### src/rtl/dft_probe_capture.sv
// Probe capture controller: enables one probe, waits a settle time, samples its tdi line and
// packs the samples into a response word. Optional macro DFT_PROBE_CAPTURE_MAJORITY_EN selects 3-cycle majority sampling.
module dft_probe_capture #(
  parameter int NPROBE = 8,
  parameter int IDXW   = 3,
  parameter int MAXS   = 16,
  parameter int SETTLE = 4
) (
  input  logic              CELCLK,
  input  logic              CELRSTN,
  input  logic              CELG,
  input  logic              CELSUB,
  input  logic              CELV,
  input  logic              cmd_valid,
  output logic              cmd_ready,
  input  logic [IDXW-1:0]   cmd_idx,
  input  logic [4:0]        cmd_cnt,
  output logic [NPROBE-1:0] ten,
  input  logic [NPROBE-1:0] tdi,
  output logic              rsp_valid,
  input  logic              rsp_ready,
  output logic [MAXS-1:0]   rsp_data,
  output logic              rsp_err
);

  localparam int CW = (SETTLE > 1) ? $clog2(SETTLE) : 1;

  typedef enum logic [1:0] {IDLE, WAIT, SAMPLE, RESP} state_t;

  state_t        state;
  logic [CW-1:0] settle_cnt;
  logic [4:0]    cnt_q;
  logic [4:0]    n_q;
  logic [4:0]    cnt_eff;
  logic          idx_bad;
  logic          cur_bit;
  logic          sample_bit;
  logic          sample_done;
  logic          unused_pins;

  assign unused_pins = ^{CELG, CELSUB, CELV};

  always_comb begin
    cnt_eff = cmd_cnt;
    if (cmd_cnt == 5'd0)
      cnt_eff = 5'd1;
    else if (32'(cmd_cnt) > MAXS)
      cnt_eff = 5'(MAXS);
  end

  assign idx_bad = (32'(cmd_idx) >= NPROBE);

  // ten is held one-hot on the selected probe for the whole capture, so it doubles as the tdi mux select
  assign cur_bit = |(tdi & ten);

`ifdef DFT_PROBE_CAPTURE_MAJORITY_EN
  logic [1:0] phase;
  logic       vote0;
  logic       vote1;

  assign sample_done = (phase == 2'd2);
  assign sample_bit  = (vote0 & vote1) | (vote0 & cur_bit) | (vote1 & cur_bit);

  always_ff @(posedge CELCLK or negedge CELRSTN) begin
    if (!CELRSTN) begin
      phase <= 2'd0;
      vote0 <= 1'b0;
      vote1 <= 1'b0;
    end else if (state == SAMPLE) begin
      case (phase)
        2'd0:    begin vote0 <= cur_bit; phase <= 2'd1; end
        2'd1:    begin vote1 <= cur_bit; phase <= 2'd2; end
        default: phase <= 2'd0;
      endcase
    end else begin
      phase <= 2'd0;
    end
  end
`else
  assign sample_done = 1'b1;
  assign sample_bit  = cur_bit;
`endif

  always_ff @(posedge CELCLK or negedge CELRSTN) begin
    if (!CELRSTN) begin
      state      <= IDLE;
      cmd_ready  <= 1'b1;
      ten        <= '0;
      rsp_valid  <= 1'b0;
      rsp_data   <= '0;
      rsp_err    <= 1'b0;
      settle_cnt <= '0;
      cnt_q      <= '0;
      n_q        <= '0;
    end else begin
      case (state)
        IDLE: begin
          if (cmd_valid && cmd_ready) begin
            cmd_ready <= 1'b0;
            cnt_q     <= cnt_eff;
            n_q       <= '0;
            rsp_data  <= '0;
            if (idx_bad) begin
              rsp_err   <= 1'b1;
              rsp_valid <= 1'b1;
              state     <= RESP;
            end else begin
              rsp_err    <= 1'b0;
              ten        <= NPROBE'(1) << cmd_idx;
              settle_cnt <= CW'(SETTLE - 1);
              state      <= WAIT;
            end
          end
        end
        WAIT: begin
          if (settle_cnt == '0)
            state <= SAMPLE;
          else
            settle_cnt <= settle_cnt - 1'b1;
        end
        SAMPLE: begin
          if (sample_done) begin
            rsp_data <= rsp_data | (MAXS'(sample_bit) << n_q);
            n_q      <= n_q + 5'd1;
            if (n_q + 5'd1 == cnt_q) begin
              ten       <= '0;
              rsp_valid <= 1'b1;
              state     <= RESP;
            end else begin
              settle_cnt <= CW'(SETTLE - 1);
              state      <= WAIT;
            end
          end
        end
        RESP: begin
          if (rsp_ready) begin
            rsp_valid <= 1'b0;
            cmd_ready <= 1'b1;
            state     <= IDLE;
          end
        end
        default: state <= IDLE;
      endcase
    end
  end

endmodule
### config.mk
export PLATFORM = ihp-sg13g2
export DESIGN_NAME = dft_probe_capture
export DESIGN_NICKNAME = d
export VERILOG_FILES = /design/src/rtl/dft_probe_capture.sv
export SDC_FILE = /design/constraint.sdc
export NUM_CORES = 1
export LEC_CHECK = 0
export ABC_CLOCK_PERIOD_IN_PS = 2200
export BUFFER_PORTS_ARGS = -buffer_cell sg13g2_buf_2
export CAP_MARGIN = 20
export CORE_MARGIN = 24
export CORE_UTILIZATION = 40
export DETAILED_ROUTE_END_ITERATION = 10
export GPL_TIMING_DRIVEN = 1
export PLACE_DENSITY = 0.66
export SLEW_MARGIN = 5
export SYNTH_ARGS = -nofsm -noshare
export SYNTH_HDL_FRONTEND = slang
export SYNTH_SLANG_ARGS = --single-unit
export TNS_END_PERCENT = 1
### constraint.sdc
create_clock -name CELCLK -period 2.2 [get_ports CELCLK]
set_input_delay 0.33 -clock CELCLK [delete_from_list [all_inputs] [get_ports CELCLK]]
set_output_delay 0.33 -clock CELCLK [all_outputs]
set_load 0.05 [all_outputs]
==> results of run 1 <==
==> cell usage in the layout (no fill, tap or decap), types with 2 or more instances in the layout <==
cell type	n
mux2_1	2
nor3_1	13
dfrbpq_1	40
buf_2	45
nand2_1	29
inv_1	11
nor2_1	20
xor2_1	2
nor2b_1	2
buf_4	9
nand2b_1	10
o21ai_1	34
nand4_1	4
a21o_1	7
buf_1	18
a21oi_1	5
a221oi_1	3
a22oi_1	8
nand3_1	5
or2_1	3
==> kinds of logic (layout without fill, tap and decap cells) <==
logic type	Yosys count	after routing	share of synthesized area
xor+xnor	3	3	0.0121
buf+inv	23	83	0.0523
compound gates	57	57	0.159
flops	40	40	0.543
simple gates	93	93	0.221
mux	2	2	0.0101
other cells	1	1	0.00201
==> critical path, stage by stage, from the launching register on <==
cell      delay (ps)
dfrbpq_1         260
nand3_1          300
xor2_1           180
a221oi_1         310
nor3_2           110
buf_1            170
nor3_1           120
==> synth_stat cells (all sizes together) (2+ instances only) <==
| library cell | number | area (um^2) |
|---|---|---|
| nand3 | 5 | 45.4 |
| a22oi | 8 | 86.8 |
| inv | 11 | 59.9 |
| nor2 | 20 | 145 |
| nor3 | 14 | 134 |
| a21o | 7 | 88.9 |
| xor2 | 2 | 29.0 |
| or2 | 3 | 27.2 |
| nand4 | 4 | 43.5 |
| o21ai | 34 | 308 |
| a221oi | 3 | 43.5 |
| mux2 | 2 | 36.3 |
| dfrbpq | 40 | 1960 |
| nand2 | 29 | 210 |
| buf | 12 | 129 |
| a21oi | 5 | 45.4 |
| nor2b | 2 | 18.1 |
| nand2b | 10 | 90.7 |
==> power by group <==
part	internal [uW]	total [uW]	switching, uW
Combinational	32.1	105	72.8
Sequential	972	981	8.38
Clock	150	305	155
Total	1150	1390	236
==> metrics by stage <==
stage / cell area [um^2] / worst slack [ps]
floorplan: 3610 / 1060
global placement: 4020 / 701
detailed placement: 4020 / 635
CTS: 4150 / 624
global route: 4150 / 490
finish: 4150 / 632
==> how the worst max path moves through the flow <==
stage,slack [ps],start,to,cells after the start
after global placement,700,n_q[1],ten[5],6
after CTS,620,n_q[1],ten[5],6
after global routing,490,n_q[1],ten[1],6
after floorplan,1060,n_q[0],settle_cnt[0],7
final,630,n_q[1],ten[1],6
after detailed placement,640,n_q[1],ten[5],6
==> registers in the layout, summed over array words and instances (netlist names) <==
signal	cells
rsp_valid	1
settle_cnt	2
cnt_q	5
n_q	5
state	2
cmd_ready	1
ten	8
rsp_data	16
==> routing by layer <==
layer / part of all wire / GRT usage / vias to the layer above
Metal4: 0.013 / 0 / 0
Metal2: 0.49 / 0.111 / 727
Metal5: 0 / 0 / -
Metal1: - / - / 908
Metal3: 0.49 / 0.0894 / 19
==> cell type report <==
type | count | area [um^2] | share of cell area
flip-flops and latches | 40 | 1960 | 0.472
multi-input cells | 155 | 1450 | 0.350
repair buffers | 63 | 539 | 0.130
clock buffers | 9 | 131 | 0.0315
inverters | 11 | 59.9 | 0.0144
tie cells | 1 | 7.26 | 0.00175
==> results_dict.tcl, run 1 <==
set metrics [dict create \
    grt_pass1_wl_um 11000 \
    grtUsageTotal 0.0496 \
    worstPathRequired_ps 2300 \
    leakagePower_uw 0.293 \
    finalSetupTns_ps 0 \
    dr.pass1.iters 4 \
    insertedDiodeCount 0 \
    finalCritPeriodShare 0.713 \
    viasPerCell 5.93 \
    coreArea_um2 8580 \
    final_util 0.484 \
    timing.reg2reg.setup_slack_ps 630 \
    initial_core_util 0.420 \
    drv_fanout 0 \
    min_path_type "flip-flop to flip-flop" \
    place_congestion 0.521 \
    wl_metal4_um 94 \
    drive_gt1_frac 0.208 \
    area_delta_synth_final_pct 15.0 \
    yosysSeqAreaShare 0.543 \
    grt_remaining_overflow 0 \
    fp.dieW_um 143 \
    synth_area_um2 3610 \
    arrival_ps 1660 \
    finalNetCount 304 \
    cts_setup_buffers 0 \
    route.metal3.wl_um 3440 \
    numCtsBuffers 9 \
    final_cells 279 \
    numPlacedInstances 270 \
    tap_cells 0 \
    tritoncts "done" \
    ctsHtreeMaxLevel 3 \
    skew_ps 4.04 \
    clk_path_buf_depth 2 \
    startpoint_type "flip-flop" \
    num_rows 24 \
    hold_slack_ps 284 \
    status "complete, no violations" \
    ir_worst_vdd_uv 5310 \
    critPathKind "flip-flop to flip-flop" \
    antenna_found_initial 0 \
    maxCapViolCount 0 \
    root_buffer "buf_4" \
    antenna_left 0 \
    portBuffers 45 \
    worst_pin_slew_ps 366 \
    path_clk_slew_ps 40 \
    min_path_cells 2 \
    drv_slew 0 \
    fmax_mhz 638 \
    clock-sinks 40 \
    holdPathEnd "rsp_data[14]" \
    hp-start "rsp_data[14]" \
    filler_cell_count 522 \
    clock_latency_ps 230 \
    synth_fp_nets 242 \
    dp_hpwl_um 5500 \
    ys_types 30 \
    synthesis.instances 219 \
    routed_wl_um 6970 \
    r2r_start "n_q[1]" \
    wl_metal2_um 3430 \
    r2r.worst_path.cells 6 \
    wire_per_inst_um 25.0 \
    yosysWarnings 1 \
    worst_setup_path_end_kind "flip-flop" \
    die_h_um 143 \
    rsz0062_at_grt "false" \
    r2r_end "ten[1]" \
    grt_pass1_vias 1781 \
    slew_headroom 0.854 \
    drc_errors 0 \
    drt_iter0_markers 103 \
    synth_area_per_cell_um2 16.5 \
    synth.ff_latch_count 40 \
    cp_max_fo 8 \
    synth_ff_type "dfrbpq_1" \
    cts-resized-gates 0 \
    power.density_nw_per_um2 335 \
    fin_crit_ps 1570 \
    grt_max_degree 9 \
    setup_viol 0 \
    die_area_um2 20400 \
    pin_count 50 \
    final-hold-violation-count 0 \
    power_uw 1390 \
    vias 1654 \
    postCtsHoldBufs 0 \
]
(Power assumes the default switching activity.)
==> run 2: changes to the inputs <==
--- a/config.mk
+++ b/config.mk
@@ -5,14 +5,14 @@
 export SDC_FILE = /design/constraint.sdc
 export NUM_CORES = 1
 export LEC_CHECK = 0
-export ABC_CLOCK_PERIOD_IN_PS = 2200
+export ABC_CLOCK_PERIOD_IN_PS = 1300
 export BUFFER_PORTS_ARGS = -buffer_cell sg13g2_buf_2
 export CAP_MARGIN = 20
 export CORE_MARGIN = 24
 export CORE_UTILIZATION = 40
 export DETAILED_ROUTE_END_ITERATION = 10
 export GPL_TIMING_DRIVEN = 1
-export PLACE_DENSITY = 0.66
+export PLACE_DENSITY = 0.68
 export SLEW_MARGIN = 5
 export SYNTH_ARGS = -nofsm -noshare
 export SYNTH_HDL_FRONTEND = slang
==> constraint.sdc (replaced) <==
create_clock -name CELCLK -period 1.3 [get_ports CELCLK]
set_input_delay 0.195 -clock CELCLK [delete_from_list [all_inputs] [get_ports CELCLK]]
set_output_delay 0.195 -clock CELCLK [all_outputs]
set_load 0.05 [all_outputs]
==> results_dict.tcl, run 2 (same netlist as run 1, synthesis figures left out) <==
set metrics [dict create \
    final.setup.worst_slack_ps 60.9 \
    routed_wl_um 7390 \
    clock-sinks 40 \
    skew_ps 4.94 \
    slew_headroom 0.891 \
    timing.reg2reg.setup_slack_ps 60 \
    arrival_ps 1360 \
    slowest_stage "or4_2" \
    clock_latency_ps 230 \
    worstPathRequired_ps 1420 \
    cp_max_fo 5 \
    finalNetCount 320 \
    grt_remaining_overflow 0 \
    critPathKind "flip-flop to flip-flop" \
    clk_path_buf_depth 2 \
    setup_viol 0 \
    antenna_left 0 \
    power.density_nw_per_um2 549 \
    dp_hpwl_um 5850 \
    wl_metal2_um 3650 \
    r2r.worst_path.cells 6 \
    busiest_layer "Metal2" \
    regMostFlops "rsp_data" \
    die_h_um 143 \
    r2r_start "n_q[0]" \
    filler_cell_count 526 \
    largest_reg_flops 16 \
    route.metal3.wl_um 3560 \
    drt_iter0_markers 102 \
    fp.dieW_um 143 \
    hold_slack_ps 149 \
    drc_errors 0 \
    dr.pass1.iters 4 \
    tap_cells 0 \
    drive_gt1_frac 0.217 \
    dp_slack_ps 52.4 \
    finalSetupTns_ps 0 \
    critPathLaunch "n_q[0]" \
    maxCapViolCount 0 \
    worst_setup_path_end_kind "flip-flop" \
    grt_pass1_wl_um 11400 \
    drv_slew 0 \
    final_util 0.501 \
    ir_worst_vdd_uv 5360 \
    antenna_found_initial 0 \
    area_delta_synth_final_pct 19.2 \
    register_area_um2 1960 \
    metal4_usage 0 \
    num_rows 24 \
    fmax_mhz 807 \
    wl_metal4_um 179 \
    coreArea_um2 8580 \
    rsz0062_at_grt "true" \
    vias 1747 \
    grt_max_degree 9 \
    insertedDiodeCount 0 \
    top_regs "rsp_data: 16 flops, ten: 8 flops" \
    finalCritPeriodShare 0.953 \
    grtUsageTotal 0.0515 \
    worst_pin_slew_ps 274 \
    root_buffer "buf_4" \
    tritoncts "done" \
    portBuffers 45 \
    use_metal3 0.0873 \
    path_clk_slew_ps 40 \
    leakagePower_uw 0.284 \
    startpoint_type "flip-flop" \
    gr-usage-metal2 0.122 \
    numCtsBuffers 9 \
    wire_per_inst_um 25.1 \
    power_uw 2360 \
    grt_pass1_vias 1857 \
    final_common_cell "buf_2" \
    die_area_um2 20400 \
    pin_count 50 \
    crit_end "settle_cnt[0]" \
    final-hold-violation-count 0 \
    r2r_end "settle_cnt[0]" \
    fin_crit_ps 1240 \
    drv_fanout 0 \
    multiInputGateArea_um2 1450 \
    slowest_delay_ps 230 \
    final_cell_mix "buf_2, dfrbpq_1, o21ai_1" \
    min_path_type "input port to flip-flop" \
    place_congestion 0.519 \
    initial_core_util 0.420 \
    status "complete, no violations" \
    viasPerCell 5.92 \
    ctsHtreeMaxLevel 3 \
    crit_chain "nand3_1, nor3_1, a221oi_1, buf_1, or4_2, a21o_1" \
]
run 2: cell count changes in the layout (fill, tap and decap cells not counted):
cell and delta:
dfrbpq_1 -1, buf_2 +2, buf_4 +2, dfrbpq_2 +1
buf_8 +1, buf_1 +11
run 2: worst min-delay path by stage:
stage	startpoint	endpoint	depth (start not counted)
detailed placement	rsp_data[1]	rsp_data[1]	2
global placement	rsp_data[8]	rsp_data[8]	2
floorplan	cnt_q[2]	cnt_q[2]	2
global route	cmd_cnt[3]	cnt_q[3]	3
CTS	cmd_cnt[2]	cnt_q[2]	3
finish	cmd_cnt[2]	cnt_q[2]	3
run 2: worst max-delay path: cells and delay by family (launching register included):
kind,cells,cell delay [ps]
buffers and inverters,1,120
AOI/OAI and AO/OA,2,250
DFF,1,220
and+or+nand+nor,3,540
run 2: where the power goes:
| part | switching (uW) | internal, uW |
|---|---|---|
| registers | 14.5 | 1650 |
| logic | 125 | 56.9 |
| clock network | 265 | 253 |
run 2: what timing repair did:
item                       in CTS  in global routing
setup endpoints to repair       0                  5
setup buffers                   0                  1
hold buffers                    0                  0
gates resized for setup         0                  1
run 2: area by class of cell:
cell class	instances	area share
Sequential cell	40	0.456
Timing Repair Buffer	79	0.160
Clock buffer	9	0.0304
Inverter	11	0.0139
Tie cell	1	0.00169
Multi-Input combinational cell	155	0.338
run 2: routing by layer:
metal   share of wire  vias to the layer above
Metal1              -                      941
Metal3           0.48                       35
Metal2           0.49                      771
Metal5              0                        -
Metal4          0.024                        0
run 2: through the flow:
stage          instance area [um^2]  instances
3_3_place_gp                   4140        285
3_5_place_dp                   4140        285
2_1_floorplan                  3610        219
6_report                       4300        295
4_1_cts                        4270        294
5_1_grt                        4300        295
==> run 3: changes to the inputs <==
--- a/config.mk
+++ b/config.mk
@@ -13,6 +13,8 @@
 export DETAILED_ROUTE_END_ITERATION = 10
 export GPL_TIMING_DRIVEN = 1
 export PLACE_DENSITY = 0.68
+export REMOVE_ABC_BUFFERS = 1
+export SKIP_CTS_REPAIR_TIMING = 1
 export SLEW_MARGIN = 5
 export SYNTH_ARGS = -nofsm -noshare
 export SYNTH_HDL_FRONTEND = slang
==> results_dict.tcl, run 3 (same netlist as run 1, synthesis figures left out) <==
set metrics [dict create \
    area_delta_synth_final_pct 19.0 \
    drc_errors 0 \
    clock-sinks 40 \
    grt_pass1_wl_um 11100 \
    grtUsageTotal 0.0495 \
    worst_pin_slew_ps 270 \
    pin_count 50 \
    hp-start "cmd_cnt[2]" \
    startpoint_type "flip-flop" \
    rsz0062_at_grt "false" \
    tritoncts "done" \
    largest_reg_flops 16 \
    skew_ps 7.54 \
    routed_wl_um 7130 \
    arrival_ps 1330 \
    cp_max_fo 5 \
    leakagePower_uw 0.285 \
    worstPathRequired_ps 1400 \
    slowest_delay_ps 240 \
    min_path_type "input port to flip-flop" \
    numCtsBuffers 9 \
    path_clk_slew_ps 50 \
    dr.pass1.iters 6 \
    final_util 0.500 \
    place_congestion 0.482 \
    top_regs "rsp_data: 16 flops, ten: 8 flops" \
    portBuffers 45 \
    drv_fanout 0 \
    status "complete, no violations" \
    tap_cells 0 \
    finalCritPeriodShare 0.947 \
    path_buf_inv 1 \
    ir_worst_vdd_uv 4520 \
    die_area_um2 20400 \
    viasPerCell 5.93 \
    power.density_nw_per_um2 548 \
    grt_remaining_overflow 0 \
    final-hold-violation-count 0 \
    finalNetCount 319 \
    die_h_um 143 \
    vias 1743 \
    critPathKind "flip-flop to flip-flop" \
    r2r_start "n_q[4]" \
    coreArea_um2 8580 \
    fin_crit_ps 1230 \
    antenna_left 0 \
    insertedDiodeCount 0 \
    dp_hpwl_um 5690 \
    wire_per_inst_um 24.3 \
    grt_max_degree 9 \
    power_uw 2350 \
    final_common_cell "buf_2" \
    regMostFlops "rsp_data" \
    clk_path_buf_depth 2 \
    slew_headroom 0.892 \
    final_cell_mix "buf_2, dfrbpq_1, o21ai_1" \
    ctsHtreeMaxLevel 3 \
    setup_viol 0 \
    initial_core_util 0.420 \
    num_rows 24 \
    drive_gt1_frac 0.218 \
    antenna_found_initial 0 \
    maxCapViolCount 0 \
    crit_chain "xnor2_1, and4_2, a221oi_1, buf_1, or3_2, a22oi_1" \
    cpLargestDelayFamily "simple AND/OR/NAND/NOR gates" \
    filler_cell_count 525 \
    clock_latency_ps 230 \
    grt_pass1_vias 1773 \
    critPathLaunch "n_q[4]" \
    fmax_mhz 812 \
    worst_setup_path_end_kind "flip-flop" \
    fp.dieW_um 143 \
    drt_iter0_markers 163 \
    root_buffer "buf_4" \
    slowest_stage "dfrbpq_1" \
    drv_slew 0 \
]
-- run 3: cell types whose count changed in the layout (fill, tap and decap cells not counted) --
cell      delta
dfrbpq_1     +1
buf_2        +1
nor3_1       -1
nor3_2       +1
buf_1        -1
dfrbpq_2     -1
buf_4        -1
-- run 3: layer usage --
metal	global-route usage	share of wire	routed length [um]	vias to the layer above
Metal1	-	-	-	939
Metal2	0.123	0.53	3780	768
Metal3	0.0800	0.46	3270	36
Metal5	0	0	0	-
Metal4	0	0.012	86	0
-- run 3: worst paths after layout --
check | end | slack (ps) | depth (start not counted)
max | rsp_valid | 70 | 6
min | cnt_q[2] | 150 | 3
max reg2reg | rsp_valid | 70 | 6
min reg2reg | rsp_data[9] | 280 | 2
max in group asynchronous | rsp_data[8] | 810 | 2
min in group asynchronous | ten[0] | 210 | 1
-- run 3: worst register-to-register path, delay by kind of cell, from the launching register on --
family | cells | stage delay (ps)
compound gates | 2 | 180
buf+inv | 1 | 110
flops | 1 | 240
simple gates | 2 | 400
xor+xnor | 1 | 170
-- run 3: power breakdown --
part           total (uW)  internal [uW]  switching [uW]
combinational         179           55.5             123
sequential           1660           1650            13.2
clock                 517            253             263
-- run 3: per-stage QoR --
step	area [um^2]	setup WS (ps)	TNS (ps)	hold WS, ps	cells
finish	4290	69.1	0	148	294
global route	4290	2.15	0	132	294
CTS	4240	-33.8	-67.3	138	291
detailed placement	4110	-22.9	-45.5	277	282
global placement	4110	106	0	273	282
floorplan	3480	-345	-5470	270	207
-- run 3: layout make-up --
type | instances | area (um^2) | share of cell area
timing repair buffer | 78 | 677 | 0.158
inverter | 11 | 59.9 | 0.0139
tie | 1 | 7.26 | 0.00169
sequential | 40 | 1960 | 0.456
clock buffer | 9 | 131 | 0.0304
multi-input combinational | 155 | 1460 | 0.340
